--- config.mk ---
export PLATFORM = ihp-sg13g2
export DESIGN_NAME = hyperbus_arbiter_flat
export DESIGN_NICKNAME = d
export VERILOG_FILES = /design/src/rtl/hyperbus_arbiter_if.sv /design/src/rtl/hyperbus_arbiter.sv /design/src/flat_wrapper.sv
export SDC_FILE = /design/constraint.sdc
export NUM_CORES = 1
export LEC_CHECK = 0
export BUFFER_PORTS_ARGS = -buffer_cell sg13g2_buf_2
export CORE_UTILIZATION = 54
export CTS_BUF_LIST = sg13g2_buf_8
export CTS_CLUSTER_SIZE = 4
export DETAILED_ROUTE_END_ITERATION = 6
export PLACE_DENSITY = 0.95
export SYNTH_ARGS = -nofsm -noshare
export SYNTH_HDL_FRONTEND = slang
export SYNTH_SLANG_ARGS = --single-unit
--- constraint.sdc ---
create_clock -name clk -period 2.2 [get_ports clk]
set_clock_uncertainty 0.2 [all_clocks]
set_input_delay 0.33 -clock clk [delete_from_list [all_inputs] [get_ports clk]]
set_output_delay 0.33 -clock clk [all_outputs]
set_load 0.005 [all_outputs]
--- src/rtl/hyperbus_arbiter_if.sv ---
// Request/response bus between hyperbus_arbiter (master) and the hyperbus
// leader controller (slave).
interface hyperbus_arbiter_if #(
    parameter int WIDTH       = 8,
    parameter int ADDR_LENGTH = 32,
    parameter int MASK_W      = (2*WIDTH/8)+1
);
    logic [ADDR_LENGTH-1:0] hb_adr;
    logic                   hb_reg_space;
    logic                   hb_wrq;
    logic                   hb_rrq;
    logic [2*WIDTH-1:0]     hb_wdat;
    logic [MASK_W-1:0]      hb_mask;
    logic                   hb_ready;
    logic                   hb_valid;
    logic [2*WIDTH-1:0]     hb_rdat;

    modport master (
        output hb_adr, hb_reg_space, hb_wrq, hb_rrq, hb_wdat, hb_mask,
        input  hb_ready, hb_valid, hb_rdat
    );

    modport slave (
        input  hb_adr, hb_reg_space, hb_wrq, hb_rrq, hb_wdat, hb_mask,
        output hb_ready, hb_valid, hb_rdat
    );
endinterface

--- src/rtl/hyperbus_arbiter.sv ---
// Two-port round-robin arbiter and burst sequencer in front of the hyperbus
// leader controller: grants one request, counts beats, aborts stalled reads.
module hyperbus_arbiter #(
    parameter int WIDTH       = 8,
    parameter int ADDR_LENGTH = 32,
    parameter int LEN_W       = 8,
    parameter int MASK_W      = (2*WIDTH/8)+1,
    parameter int GAP_CYCLES  = 2,
    parameter int TIMEOUT     = 64
) (
    input  logic                   clk,
    input  logic                   rst,

    input  logic                   req_0,
    input  logic                   req_1,
    input  logic                   we_0,
    input  logic                   we_1,
    input  logic                   reg_space_0,
    input  logic                   reg_space_1,
    input  logic [ADDR_LENGTH-1:0] adr_0,
    input  logic [ADDR_LENGTH-1:0] adr_1,
    input  logic [LEN_W-1:0]       len_0,
    input  logic [LEN_W-1:0]       len_1,
    input  logic [2*WIDTH-1:0]     wdat_0,
    input  logic [2*WIDTH-1:0]     wdat_1,
    input  logic [MASK_W-1:0]      mask_0,
    input  logic [MASK_W-1:0]      mask_1,

    output logic                   wack_0,
    output logic                   wack_1,
    output logic [2*WIDTH-1:0]     rdat,
    output logic                   rvalid_0,
    output logic                   rvalid_1,
    output logic                   done_0,
    output logic                   done_1,
    output logic                   err_0,
    output logic                   err_1,

    hyperbus_arbiter_if.master     hb
);

    localparam int TMO_W = (TIMEOUT > 1) ? $clog2(TIMEOUT + 1) : 1;
    localparam int GAP_W = (GAP_CYCLES > 1) ? $clog2(GAP_CYCLES + 1) : 1;

    typedef enum logic [1:0] {
        S_IDLE,
        S_WRITE,
        S_READ,
        S_GAP
    } state_t;

    state_t                 state_q, state_d;
    logic [LEN_W-1:0]       rem_q, rem_d;
    logic [TMO_W-1:0]       tmo_q, tmo_d;
    logic [GAP_W-1:0]       gcnt_q, gcnt_d;
    logic                   last_q, last_d;
    logic                   gnt_q, gnt_d;
    logic                   err_q, err_d;
    logic [ADDR_LENGTH-1:0] adr_q, adr_d;
    logic                   reg_space_q, reg_space_d;
    logic                   wrq_q, wrq_d;
    logic                   rrq_q, rrq_d;

    logic                   sel_port;
    logic                   sel_we;
    logic [LEN_W-1:0]       sel_len;
    logic                   write_beat;
    logic                   read_beat;
    logic                   tmo_expire;
    logic                   data_phase;
    logic                   done_pulse;

    // On a tie the port that did not win last time goes next.
    assign sel_port = (req_0 && req_1) ? ~last_q : req_1;
    assign sel_we   = sel_port ? we_1  : we_0;
    assign sel_len  = sel_port ? len_1 : len_0;

    assign write_beat = (state_q == S_WRITE) && hb.hb_ready && (rem_q != '0);
    assign read_beat  = (state_q == S_READ)  && hb.hb_valid && (rem_q != '0);
    assign tmo_expire = (int'(tmo_q) + 1) >= (TIMEOUT - 1);

    // NOTE: every next-state signal gets its hold value before the case so no
    // path through the block leaves it unassigned, which would infer a latch.
    always_comb begin
        state_d     = state_q;
        rem_d       = rem_q;
        tmo_d       = tmo_q;
        gcnt_d      = gcnt_q;
        last_d      = last_q;
        gnt_d       = gnt_q;
        err_d       = err_q;
        adr_d       = adr_q;
        reg_space_d = reg_space_q;

        case (state_q)
            S_IDLE: begin
                if (req_0 || req_1) begin
                    gnt_d       = sel_port;
                    last_d      = sel_port;
                    adr_d       = sel_port ? adr_1 : adr_0;
                    reg_space_d = sel_port ? reg_space_1 : reg_space_0;
                    rem_d       = (sel_len == '0) ? LEN_W'(1) : sel_len;
                    tmo_d       = '0;
                    err_d       = 1'b0;
                    state_d     = sel_we ? S_WRITE : S_READ;
                end
            end
            S_WRITE: begin
                if (write_beat) begin
                    rem_d = rem_q - LEN_W'(1);
                end
                if (rem_d == '0) begin
                    state_d = S_GAP;
                    gcnt_d  = '0;
                end
            end
            S_READ: begin
                if (read_beat) begin
                    rem_d = rem_q - LEN_W'(1);
                    tmo_d = '0;
                    if (rem_d == '0) begin
                        state_d = S_GAP;
                        gcnt_d  = '0;
                    end
                end else if (rem_q == '0) begin
                    state_d = S_GAP;
                    gcnt_d  = '0;
                end else if (tmo_expire) begin
                    // A beat in the expiry cycle wins above; only a true stall aborts.
                    state_d = S_GAP;
                    gcnt_d  = '0;
                    err_d   = 1'b1;
                end else begin
                    tmo_d = tmo_q + TMO_W'(1);
                end
            end
            S_GAP: begin
                if (gcnt_q == GAP_W'(GAP_CYCLES - 1)) begin
                    state_d = S_IDLE;
                end else begin
                    gcnt_d = gcnt_q + GAP_W'(1);
                end
            end
            default: state_d = S_IDLE;
        endcase

        wrq_d = (state_d == S_WRITE);
        rrq_d = (state_d == S_READ);
    end

    // NOTE: state registers use non-blocking assignments so every flop samples
    // the pre-edge values of the others regardless of statement order.
    always_ff @(posedge clk) begin
        if (rst) begin
            state_q     <= S_IDLE;
            rem_q       <= '0;
            tmo_q       <= '0;
            gcnt_q      <= '0;
            last_q      <= 1'b1;
            gnt_q       <= 1'b0;
            err_q       <= 1'b0;
            adr_q       <= '0;
            reg_space_q <= 1'b0;
            wrq_q       <= 1'b0;
            rrq_q       <= 1'b0;
        end else begin
            state_q     <= state_d;
            rem_q       <= rem_d;
            tmo_q       <= tmo_d;
            gcnt_q      <= gcnt_d;
            last_q      <= last_d;
            gnt_q       <= gnt_d;
            err_q       <= err_d;
            adr_q       <= adr_d;
            reg_space_q <= reg_space_d;
            wrq_q       <= wrq_d;
            rrq_q       <= rrq_d;
        end
    end

    // Combinational strobes are held quiet during any reset cycle.
    assign data_phase = !rst && (state_q == S_WRITE) && (rem_q != '0);
    assign done_pulse = !rst && (state_q == S_GAP) && (gcnt_q == '0);

    assign hb.hb_adr       = adr_q;
    assign hb.hb_reg_space = reg_space_q;
    assign hb.hb_wrq       = wrq_q;
    assign hb.hb_rrq       = rrq_q;
    assign hb.hb_wdat      = data_phase ? (gnt_q ? wdat_1 : wdat_0) : '0;
    assign hb.hb_mask      = data_phase ? (gnt_q ? mask_1 : mask_0) : '1;

    assign wack_0   = !rst && write_beat && !gnt_q;
    assign wack_1   = !rst && write_beat &&  gnt_q;
    assign rvalid_0 = !rst && read_beat  && !gnt_q;
    assign rvalid_1 = !rst && read_beat  &&  gnt_q;
    assign rdat     = hb.hb_rdat;

    assign done_0 = done_pulse && !gnt_q;
    assign done_1 = done_pulse &&  gnt_q;
    assign err_0  = done_pulse && !gnt_q && err_q;
    assign err_1  = done_pulse &&  gnt_q && err_q;

endmodule

--- src/flat_wrapper.sv ---
// flat-port wrapper written by rule: the top's interface ports become plain ports
module hyperbus_arbiter_flat 
#(
    parameter int WIDTH       = 8,
    parameter int ADDR_LENGTH = 32,
    parameter int LEN_W       = 8,
    parameter int MASK_W      = (2*WIDTH/8)+1,
    parameter int GAP_CYCLES  = 2,
    parameter int TIMEOUT     = 64
)
  (clk, rst, req_0, req_1, we_0, we_1, reg_space_0, reg_space_1, adr_0, adr_1, len_0, len_1, wdat_0, wdat_1, mask_0, mask_1, wack_0, wack_1, rdat, rvalid_0, rvalid_1, done_0, done_1, err_0, err_1, hb_hb_adr, hb_hb_reg_space, hb_hb_wrq, hb_hb_rrq, hb_hb_wdat, hb_hb_mask, hb_hb_ready, hb_hb_valid, hb_hb_rdat);
  hyperbus_arbiter_if #(.WIDTH(WIDTH), .ADDR_LENGTH(ADDR_LENGTH), .MASK_W(MASK_W)) hb_i ();
  input  logic clk;
  input  logic rst;
  input  logic req_0;
  input  logic req_1;
  input  logic we_0;
  input  logic we_1;
  input  logic reg_space_0;
  input  logic reg_space_1;
  input  logic [ADDR_LENGTH-1:0] adr_0;
  input  logic [ADDR_LENGTH-1:0] adr_1;
  input  logic [LEN_W-1:0] len_0;
  input  logic [LEN_W-1:0] len_1;
  input  logic [2*WIDTH-1:0] wdat_0;
  input  logic [2*WIDTH-1:0] wdat_1;
  input  logic [MASK_W-1:0] mask_0;
  input  logic [MASK_W-1:0] mask_1;
  output logic wack_0;
  output logic wack_1;
  output logic [2*WIDTH-1:0] rdat;
  output logic rvalid_0;
  output logic rvalid_1;
  output logic done_0;
  output logic done_1;
  output logic err_0;
  output logic err_1;
  output wire logic [$bits(hb_i.hb_adr)-1:0] hb_hb_adr;
  output wire logic [$bits(hb_i.hb_reg_space)-1:0] hb_hb_reg_space;
  output wire logic [$bits(hb_i.hb_wrq)-1:0] hb_hb_wrq;
  output wire logic [$bits(hb_i.hb_rrq)-1:0] hb_hb_rrq;
  output wire logic [$bits(hb_i.hb_wdat)-1:0] hb_hb_wdat;
  output wire logic [$bits(hb_i.hb_mask)-1:0] hb_hb_mask;
  input wire logic [$bits(hb_i.hb_ready)-1:0] hb_hb_ready;
  input wire logic [$bits(hb_i.hb_valid)-1:0] hb_hb_valid;
  input wire logic [$bits(hb_i.hb_rdat)-1:0] hb_hb_rdat;
  assign hb_hb_adr = hb_i.hb_adr;
  assign hb_hb_reg_space = hb_i.hb_reg_space;
  assign hb_hb_wrq = hb_i.hb_wrq;
  assign hb_hb_rrq = hb_i.hb_rrq;
  assign hb_hb_wdat = hb_i.hb_wdat;
  assign hb_hb_mask = hb_i.hb_mask;
  assign hb_i.hb_ready = hb_hb_ready;
  assign hb_i.hb_valid = hb_hb_valid;
  assign hb_i.hb_rdat = hb_hb_rdat;
  hyperbus_arbiter #(.WIDTH(WIDTH), .ADDR_LENGTH(ADDR_LENGTH), .LEN_W(LEN_W), .MASK_W(MASK_W), .GAP_CYCLES(GAP_CYCLES), .TIMEOUT(TIMEOUT)) u_core (.clk(clk), .rst(rst), .req_0(req_0), .req_1(req_1), .we_0(we_0), .we_1(we_1), .reg_space_0(reg_space_0), .reg_space_1(reg_space_1), .adr_0(adr_0), .adr_1(adr_1), .len_0(len_0), .len_1(len_1), .wdat_0(wdat_0), .wdat_1(wdat_1), .mask_0(mask_0), .mask_1(mask_1), .wack_0(wack_0), .wack_1(wack_1), .rdat(rdat), .rvalid_0(rvalid_0), .rvalid_1(rvalid_1), .done_0(done_0), .done_1(done_1), .err_0(err_0), .err_1(err_1), .hb(hb_i));
endmodule
==> results of run 1 <==
## per-stage QoR
| step | hold WS (ns) | total power, uW |
|---|---|---|
| after floorplan | 0.0635 | 2390 |
| after global placement | 0.0750 | 2660 |
| after detailed placement | 0.0755 | 2720 |
| after CTS | 0.0853 | 3630 |
| after global routing | 0.111 | 3810 |
| final | 0.0854 | 3640 |
## logic make-up (layout without fill, tap and decap cells)
family	after synthesis	after routing	synth area share, %
compound gates	91	91	12.2
xor+xnor	1	1	0.191
buf+inv	83	279	8.74
flops	57	57	36.7
mux	38	38	9.05
other cells	1	57	0.0953
simple gates	289	289	33.1
## final timing paths
kind,depth (start not counted),from,end,slack [ns]
worst max-delay path,6,u_core.rem_q[1]$_SDFFE_PP0P_,hb_hb_wdat[11],0.17
worst min-delay path,2,u_core.tmo_q[6]$_SDFFE_PP0P_,u_core.tmo_q[6]$_SDFFE_PP0P_,0.09
worst max register to register,6,u_core.state_q[1]$_SDFF_PP0_,u_core.hb.hb_rrq$_SDFF_PP0_,0.29
worst min register to register,2,u_core.tmo_q[6]$_SDFFE_PP0P_,u_core.tmo_q[6]$_SDFFE_PP0P_,0.09
## power breakdown
part,total (uW),switching [uW],internal (uW)
sequential,1710,91.2,1620
combinational,1030,590,444
clock,893,323,570
total,3640,1000,2640
## synthesized netlist by cell type, types with 2 or more instances
library cell	n
a21o_1	12
a21oi_1	32
a221oi_1	8
a22oi_1	6
and2_1	26
and3_1	6
buf_1	45
buf_2	11
buf_4	6
buf_8	2
dfrbpq_1	57
inv_1	18
mux2_1	38
nand2_1	26
nand2b_1	11
nand3_1	26
nand3b_1	10
nand4_1	3
nor2_1	103
nor2b_1	8
nor3_1	47
nor4_1	10
nor4_2	2
o21ai_1	32
or2_1	6
or4_1	3
## area by class of cell
type,instances,share of cell area (%)
multi-input combinational,419,41.7
inverter,19,1.05
sequential,57,28.0
clock inverter,7,0.382
clock buffer,17,4.02
tie,57,4.14
timing repair buffer,236,20.7
## cells in the final DEF (no fill, tap or decap), types with 8 or more instances in the layout
master	instances
a221oi_1	8
nor2b_1	8
mux2_1	38
buf_8	17
buf_2	192
o21ai_1	32
nand3_1	26
dfrbpq_1	57
nor2_1	103
and2_1	26
buf_1	43
nor4_1	9
nand3b_1	10
a21o_1	12
nand2b_1	11
nand2_1	26
tiehi	57
inv_1	25
a21oi_1	32
nor3_1	47
## registers in the layout, indices dropped and copies added, names as in the netlist
register                count
u_core.last_q               1
u_core.hb.hb_wrq            1
u_core.err_q                1
u_core.hb.hb_rrq            1
u_core.tmo_q                7
u_core.state_q              2
u_core.hb.hb_adr           32
u_core.hb.hb_reg_space      1
u_core.rem_q                8
u_core.gcnt_q               2
u_core.gnt_q                1
## worst max-delay path, delay by kind of cell, from the launching register on
| kind | cells | cell delay (ns) |
|---|---|---|
| buffers and inverters | 2 | 0.28 |
| flip-flops | 1 | 0.24 |
| AND/OR/NAND/NOR | 4 | 0.77 |
## layer usage
layer	vias to the layer above	GRT usage [%]	part of all wire (%)
Metal1	2381	-	-
Metal2	2251	32.5	48
Metal3	344	17.9	43
Metal4	14	1.01	8.8
Metal5	-	0	0.31
## timing repair
item | CTS | global route
setup buffers | 0 | 0
hold buffers | 0 | 0
resized for setup | 0 | 1
setup endpoints to repair | 0 | 2
==> run_results.csv, run 1 <==
group,metric,value,unit
detailed_routing,wl_metal3,9400,um
placed_design,dp_cells,788,
setup_path,path_cells,"nor4_2 -> nand2_1 -> nand2_1 -> buf_1 -> nor2_1 -> buf_2",
floorplanning,tap-cell-count,0,
setup_path,crit_top_cell,"nand2_1",
detailed_routing,routed_via_density,6.15,
yosys,synth_flop_cell,"dfrbpq_1",
setup_path,required,1.67,ns
status,status,"complete, but fails checks",
timing,fin_tns_setup,0,ns
layout,nFillCells,645,
yosys,ys_types,32,
layout,synthToLayoutAreaGrowth,31.0,%
layout,fin_cells,812,
layout,design_area,9980,um2
detailed_routing,vias,4990,
status,violations,"fanout limit",
cts,cts_tree,"done",
floorplanning,start_util,55.1,%
placed_design,dpl-instance-area,9530,um2
yosys,yosysWarningCount,1,
floorplanning,placeableCoreArea,13800,um2
job,maxCapViolCount,0,
yosys,synth_area_per_cell,13.6,um2
floorplanning,fp-row-count,31,
timing,rsz0062_at_grt,"no",
global_routing,grt_pass1_vias,4623,
floorplanning,die_area,23600,um2
timing,worstMarginPinSlew,0.367,ns
setup_path,critPathCaptureType,"output pin",
layout,seq_area,2790,um2
detailed_routing,ant_nets,0,
power_and_ir_drop,p_leak,0.309,uW
timing,worst_slack,0.169,ns
timing,fmax,492,MHz
layout,insertedDiodeCount,0,
layout,utilization,72.1,%
detailed_routing,wire_per_inst,27.1,um
global_routing,grt_max_degree,17,
timing,setup_viol,0,
power_and_ir_drop,powerDensity,365,nW/um2
global_routing,grt_overflow_total,0,
global_routing,grt_pass1_wl,33200,um
timing,slew_headroom,85.4,%
timing,maxSlewViolCount,0,
cts,cts_max_path_buffers,2,
yosys,synth-seq-area-share,36.7,%
placed_design,place_hpwl,18000,um
detailed_routing,drt_iter0_drc,510,
floorplanning,io_pins,222,
yosys,yosysTopAreaCellShare,36.7,%
timing,finalCriticalPeriod,2.03,ns
global_routing,antenna_found_initial,0,
setup_path,slowest_delay,0.34,ns
yosys,ys_top_cells_by_area,"dfrbpq_1, nor2_1, mux2_1",
cts,clock_latency,0.23,ns
placed_design,pre_cts_slack,0.349,ns
detailed_routing,dr_wl_metal4,1930,um
yosys,yosysTopAreaCell,"dfrbpq_1",
placed_design,port_buffers,189,
timing,drv_fanout,1,
cts,clock-root-buffer,"buf_8",
yosys,syn-instance-count,560,
detailed_routing,drt_wl_total,22000,um
timing,hold_viol,0,
setup_path,arrival,1.50,ns
cts,clkSlewWorstSetupHoldPaths,0.03,ns
cts,clock_sinks,57,
floorplanning,die_y,154,um
hold_path,worstHoldPathType,"reg2reg",
yosys,ys_ff_latch,57,
layout,drive_above_1_share,26.6,%
detailed_routing,wl_metal2,10600,um
power_and_ir_drop,peakVddDrop,8.49,mV
setup_path,crit_type,"reg2out",
setup_path,critPathLaunchType,"flop",
setup_path,cp_max_fo,8,
global_routing,grtUsageTotal,12.4,%
layout,multi_input_area,4160,um2
layout,layout.nets,951,
placed_design,gp_congestion,0.592,
setup_path,critPathSlowestCell,"nor4_2",
yosys,synthesis.area,7620,um2
cts,htreeDepth,4,
cts,cts_made_buffers,17,
timing,finalCritPeriodShare,92.3,%
detailed_routing,dr.pass1.iters,5,
floorplanning,die_width,154,um
detailed_routing,route.detailed.drc,0,
No activity file was read; power rests on OpenSTA's default activity.
==> run 2: changes to the inputs <==
--- a/config.mk
+++ b/config.mk
@@ -6,6 +6,7 @@
 export NUM_CORES = 1
 export LEC_CHECK = 0
 export BUFFER_PORTS_ARGS = -buffer_cell sg13g2_buf_2
+export CORE_MARGIN = 24
 export CORE_UTILIZATION = 54
 export CTS_BUF_LIST = sg13g2_buf_8
 export CTS_CLUSTER_SIZE = 4
==> run_results.csv, run 2 (synthesis gave the netlist of run 1 again) <==
group,metric,value,unit
layout,drive_above_1_share,26.3,%
placed_design,port_buffers,189,
detailed_routing,dr.pass1.iters,5,
global_routing,antenna_found_initial,0,
global_routing,grt_overflow_total,0,
setup_path,required,1.67,ns
power_and_ir_drop,power,3660,uW
floorplanning,die_area,27800,um2
timing,setup_viol,0,
floorplanning,start_util,56.7,%
floorplanning,fp-row-count,30,
layout,mostFrequentLayoutCells,"buf_2, nor2_1, dfrbpq_1, tiehi, buf_1",
hold_path,min_from,"u_core.tmo_q[6]$_SDFFE_PP0P_",
setup_path,arrival,1.44,ns
setup_path,r2r_start,"u_core.rem_q[1]$_SDFFE_PP0P_",
global_routing,grtUsageTotal,10.9,%
setup_path,critPathLaunchType,"flop",
cts,cts_tree,"done",
floorplanning,io_pins,222,
timing,fin_tns_setup,0,ns
global_routing,grt_max_degree,17,
detailed_routing,vias,4979,
cts,cts_made_buffers,17,
timing,rsz0062_at_grt,"no",
power_and_ir_drop,peakVddDrop,8.30,mV
placed_design,place_hpwl,19100,um
cts,clock_latency,0.22,ns
cts,clock-root-buffer,"buf_8",
timing,whs,0.0923,ns
timing,fmax,508,MHz
timing,slew_headroom,84.3,%
timing,worstMarginPinSlew,0.394,ns
layout,largest_register_ffs,32,
hold_path,whs_path_depth,2,
floorplanning,die_width,167,um
floorplanning,tap-cell-count,0,
setup_path,crit_type,"reg2out",
global_routing,metal4_usage,0.572,%
timing,hold_viol,0,
timing,finalCritPeriodShare,89.6,%
global_routing,grt_pass1_wl,34600,um
global_routing,use_metal3,16.5,%
setup_path,cp_max_fo,7,
setup_path,critPathCaptureType,"output pin",
power_and_ir_drop,p_leak,0.281,uW
layout,synthToLayoutAreaGrowth,31.4,%
global_routing,grt_pass1_vias,4819,
layout,utilization,74.5,%
global_routing,top_usage_layer,"Metal2",
hold_path,hold_path_end,"u_core.tmo_q[6]$_SDFFE_PP0P_",
timing,finalCriticalPeriod,1.97,ns
layout,insertedDiodeCount,0,
cts,postCtsHoldBufs,0,
setup_path,reg2reg_setup_slack,0.42,ns
hold_path,worstHoldPathType,"reg2reg",
status,status,"complete, but fails checks",
detailed_routing,wire_per_inst,28.2,um
status,violations,"fanout limit",
layout,layout.nets,956,
detailed_routing,drt_iter0_drc,653,
global_routing,use_metal2,27.9,%
detailed_routing,ant_nets,0,
detailed_routing,routed_via_density,6.09,
setup_path,r2r_end,"u_core.hb.hb_rrq$_SDFF_PP0_",
setup_path,reg2regPathDepth,5,
cts,clock_sinks,57,
placed_design,dpl-instance-area,9530,um2
detailed_routing,drt_wl_total,23100,um
timing,maxSlewViolCount,0,
cts,cts_max_path_buffers,2,
job,maxCapViolCount,0,
floorplanning,die_y,167,um
timing,drv_fanout,1,
cts,clkSlewWorstSetupHoldPaths,0.03,ns
floorplanning,placeableCoreArea,13400,um2
layout,final_common_cell,"buf_2",
power_and_ir_drop,powerDensity,366,nW/um2
cts,htreeDepth,4,
placed_design,gp_congestion,0.648,
detailed_routing,route.detailed.drc,0,
layout,design_area,10000,um2
-- run 2: how the worst max path moves through the flow --
| stage | end | cells after the start | startpoint |
|---|---|---|---|
| after floorplan | u_core.hb.hb_rrq$_SDFF_PP0_ | 7 | u_core.rem_q[0]$_SDFFE_PP0P_ |
| after global placement | u_core.hb.hb_adr[7]$_SDFFE_PP0P_ | 8 | req_0 |
| after detailed placement | u_core.hb.hb_adr[12]$_SDFFE_PP0P_ | 8 | req_0 |
| after CTS | err_1 | 6 | u_core.state_q[1]$_SDFF_PP0_ |
| after global routing | wack_1 | 7 | u_core.state_q[1]$_SDFF_PP0_ |
| final | wack_1 | 7 | u_core.state_q[1]$_SDFF_PP0_ |
-- run 2: layout make-up --
| class | instances | area [um2] |
|---|---|---|
| multi-input combinational | 419 | 4160 |
| fill | 622 | 3430 |
| sequential | 57 | 2790 |
| timing repair buffer | 241 | 2100 |
| tie | 57 | 414 |
| clock buffer | 17 | 401 |
| inverter | 19 | 105 |
| clock inverter | 7 | 38.1 |
-- run 2: report_power, final --
part	internal, uW	switching, uW
clock	570	321
combinational	453	611
sequential	1620	87.0
-- run 2: routing by layer --
metal / vias up / part of all wire [%] / wire [um]
Metal5: - / 0.23 / 54
Metal4: 11 / 7.5 / 1740
Metal3: 299 / 42 / 9770
Metal2: 2273 / 50 / 11500
Metal1: 2396 / - / -
-- run 2: repair_timing --
item	in CTS	in global routing
setup buffers	0	4
gates resized for setup	0	1
setup endpoints to repair	0	9
-- run 2: metrics by stage --
stage / setup WS, ns / cells
after floorplan: 0.672 / 616
after global placement: 0.462 / 789
after detailed placement: 0.362 / 789
after CTS: 0.107 / 813
after global routing: 0.126 / 817
final: 0.230 / 817
-- run 2: critical path: stages (launching register included) --
cell      delay (ns)
dfrbpq_1        0.22
inv_2           0.08
nand2_1         0.09
nor2_1          0.19
nand2_1         0.20
buf_1           0.18
nor3_1          0.14
buf_2           0.12
==> run 3: changes to the inputs <==
--- a/config.mk
+++ b/config.mk
@@ -5,9 +5,10 @@
 export SDC_FILE = /design/constraint.sdc
 export NUM_CORES = 1
 export LEC_CHECK = 0
+export ABC_AREA = 1
 export BUFFER_PORTS_ARGS = -buffer_cell sg13g2_buf_2
 export CORE_MARGIN = 24
-export CORE_UTILIZATION = 54
+export CORE_UTILIZATION = 53
 export CTS_BUF_LIST = sg13g2_buf_8
 export CTS_CLUSTER_SIZE = 4
 export DETAILED_ROUTE_END_ITERATION = 6
==> run_results.csv, run 3 <==
group,metric,value,unit
timing,rsz0062_at_grt,"no",
setup_path,crit_type,"reg2out",
yosys,ys_types,32,
detailed_routing,wl_metal3,8620,um
power_and_ir_drop,power.internal,3120,uW
power_and_ir_drop,p_leak,0.259,uW
floorplanning,placeableCoreArea,12500,um2
yosys,synth-seq-area-share,40.1,%
power_and_ir_drop,p_sw_share,33.8,%
yosys,synthesis.area,6960,um2
hold_path,min_from,"adr_1[20]",
cts,cts_max_path_buffers,2,
status,status,"complete, but fails checks",
layout,insertedDiodeCount,0,
detailed_routing,route.detailed.drc,0,
global_routing,grt_overflow_total,0,
cts,htreeDepth,4,
cts,clock_latency,0.22,ns
power_and_ir_drop,pwr-share-clk,18.6,%
layout,layout.nets,948,
setup_path,critPathLaunchType,"flop",
timing,drv_fanout,1,
layout,drive_above_1_share,29.9,%
floorplanning,die_area,26400,um2
yosys,yosysTopAreaCellShare,40.1,%
hold_path,worstHoldPathType,"in2reg",
yosys,yosysTopAreaCell,"dfrbpq_1",
detailed_routing,wl_metal2,11400,um
hold_path,hold_path_end,"u_core.hb.hb_adr[20]$_SDFFE_PP0P_",
layout,largest_register_ffs,32,
setup_path,required,1.67,ns
timing,slew_headroom,90.1,%
global_routing,grt_pass1_wl,31900,um
hold_path,whs_path_depth,3,
status,violations,"fanout limit",
setup_path,reg2reg_setup_slack,0.13,ns
detailed_routing,drt_iter0_drc,330,
detailed_routing,dr_wl_metal4,1320,um
detailed_routing,wire_per_inst,26.4,um
yosys,synth_flop_cell,"dfrbpq_1",
setup_path,r2r_end,"u_core.hb.hb_rrq$_SDFF_PP0_",
global_routing,grt_max_degree,17,
setup_path,reg2regPathDepth,14,
setup_path,cp_max_fo,8,
yosys,syn-instance-count,543,
yosys,synth_area_per_cell,12.8,um2
timing,setup_viol,0,
layout,nFillCells,557,
layout,synthToLayoutAreaGrowth,35.8,%
layout,final_common_cell,"buf_2",
job,maxCapViolCount,0,
power_and_ir_drop,powerDensity,499,nW/um2
floorplanning,io_pins,222,
cts,clock_sinks,57,
timing,worstMarginPinSlew,0.248,ns
setup_path,critPathCaptureType,"output pin",
power_and_ir_drop,peakVddDrop,7.00,mV
layout,mostFrequentLayoutCells,"buf_2, nand2_1, a21oi_1, o21ai_1",
floorplanning,tap-cell-count,0,
floorplanning,die_y,163,um
timing,hold_viol,0,
placed_design,gp_congestion,0.595,
cts,cts_made_buffers,17,
cts,clkSlewWorstSetupHoldPaths,0.03,ns
power_and_ir_drop,switchingPower,1600,uW
floorplanning,die_width,163,um
power_and_ir_drop,power_frac_seq,43.5,%
yosys,synth_commonest_cells,"nand2_1, a21oi_1, o21ai_1",
setup_path,r2r_start,"u_core.rem_q[0]$_SDFFE_PP0P_",
setup_path,arrival,1.54,ns
detailed_routing,ant_nets,0,
global_routing,antenna_found_initial,0,
global_routing,grtUsageTotal,10.7,%
timing,fin_tns_setup,0,ns
yosys,ys_ff_latch,57,
timing,maxSlewViolCount,0,
timing,finalCritPeriodShare,94.3,%
detailed_routing,vias,4685,
placed_design,place_hpwl,17500,um
power_and_ir_drop,power_frac_comb,37.9,%
placed_design,port_buffers,189,
yosys,yosysMostFrequentCell,"nand2_1",
timing,fmax,482,MHz
cts,clock-root-buffer,"buf_8",
detailed_routing,drt_wl_total,21400,um
layout,utilization,75.5,%
global_routing,grt_pass1_vias,4722,
floorplanning,start_util,55.6,%
floorplanning,fp-row-count,29,
cts,cts_tree,"done",
timing,finalCriticalPeriod,2.07,ns
detailed_routing,dr.pass1.iters,5,
yosys,ys_top_cells_by_area,"dfrbpq_1, a21oi_1, nand2_1",
detailed_routing,routed_via_density,5.79,
yosys,yosysWarningCount,1,
==> run 3: cell types whose count changed after synthesis, moves of 10 or more <==
cell	change
inv_1	+13
nor3_1	-29
nor2_1	-72
buf_2	-11
a21o_1	-11
nand2_2	+18
nand2_1	+80
nand3b_1	-10
mux2_1	-37
o21ai_1	+26
and2_1	-24
a21oi_1	+70
==> run 3: worst max path at each step <==
stage	startpoint	endpoint	slack [ns]	depth (start not counted)
6_report	u_core.rem_q[0]$_SDFFE_PP0P_	hb_hb_wdat[15]	0.13	10
5_1_grt	u_core.rem_q[0]$_SDFFE_PP0P_	hb_hb_wdat[5]	0.03	10
4_1_cts	u_core.rem_q[0]$_SDFFE_PP0P_	hb_hb_wdat[15]	0.12	10
3_5_place_dp	u_core.rem_q[0]$_SDFFE_PP0P_	u_core.hb.hb_rrq$_SDFF_PP0_	0.18	14
3_3_place_gp	u_core.rem_q[0]$_SDFFE_PP0P_	u_core.hb.hb_rrq$_SDFF_PP0_	0.35	14
2_1_floorplan	u_core.rem_q[0]$_SDFFE_PP0P_	u_core.state_q[1]$_SDFF_PP0_	0.58	15
==> run 3: what timing repair did <==
action,CTS,global route
hold buffers,0,0
setup buffers,0,2
setup endpoints to repair,0,20
gates resized for setup,0,1
==> run 3: power by group through the flow <==
| stage | clock, uW | combinational [uW] | sequential, uW |
|---|---|---|---|
| 3_5_place_dp | 0 | 1710 | 2060 |
| 6_report | 878 | 1790 | 2050 |
| 5_1_grt | 939 | 1960 | 2080 |
| 2_1_floorplan | 0 | 1150 | 2010 |
| 3_3_place_gp | 0 | 1640 | 2040 |
| 4_1_cts | 892 | 1740 | 2050 |
==> run 3: cells by family (layout without fill, tap and decap cells) <==
| family | count (synthesis) | count (layout) | share of synthesized area [%] |
|---|---|---|---|
| XOR/XNOR | 4 | 4 | 0.834 |
| multiplexers | 1 | 1 | 0.261 |
| AO/OA/AOI/OAI | 167 | 167 | 22.2 |
| flip-flops | 57 | 57 | 40.1 |
| buffers and inverters | 82 | 292 | 8.79 |
| AND/OR/NAND/NOR | 231 | 231 | 27.7 |
| other | 1 | 57 | 0.104 |
==> run 3: area by class of cell <==
type                            count  area [um2]  area share (%)
Clock buffer                       17         401            4.24
Clock inverter                      7        38.1           0.403
Sequential cell                    57        2790            29.5
Multi-Input combinational cell    403        3550            37.6
Timing Repair Buffer              235        2070            21.9
Tie cell                           57         414            4.38
Inverter                           33         189            2.00
==> run 3: critical path, stage by stage (launching register included) <==
cell	delay (ns)
dfrbpq_1	0.26
nor2_2	0.13
nand2_2	0.11
nor2b_2	0.10
nand3_1	0.19
inv_1	0.06
nor2_1	0.07
inv_1	0.05
buf_1	0.17
a21oi_1	0.07
buf_2	0.10
==> run 3: stage by stage <==
stage | area, um2 | worst slack [ns] | cells | power [uW] | hold slack (ns)
after floorplan | 7370 | 0.585 | 599 | 3160 | 0.0642
after global placement | 9000 | 0.345 | 783 | 3670 | 0.0750
after detailed placement | 9000 | 0.179 | 783 | 3760 | 0.0769
after CTS | 9430 | 0.118 | 807 | 4680 | 0.0744
after global routing | 9450 | 0.0282 | 809 | 4980 | 0.0824
final | 9450 | 0.125 | 809 | 4720 | 0.0888
==> run 3: per-layer routing <==
layer	vias to the layer above	part of all wire (%)	global-route usage, %
Metal1	2314	-	-
Metal2	2105	53	28.2
Metal3	259	40	15.5
Metal4	7	6.2	0.687
Metal5	-	0.12	0
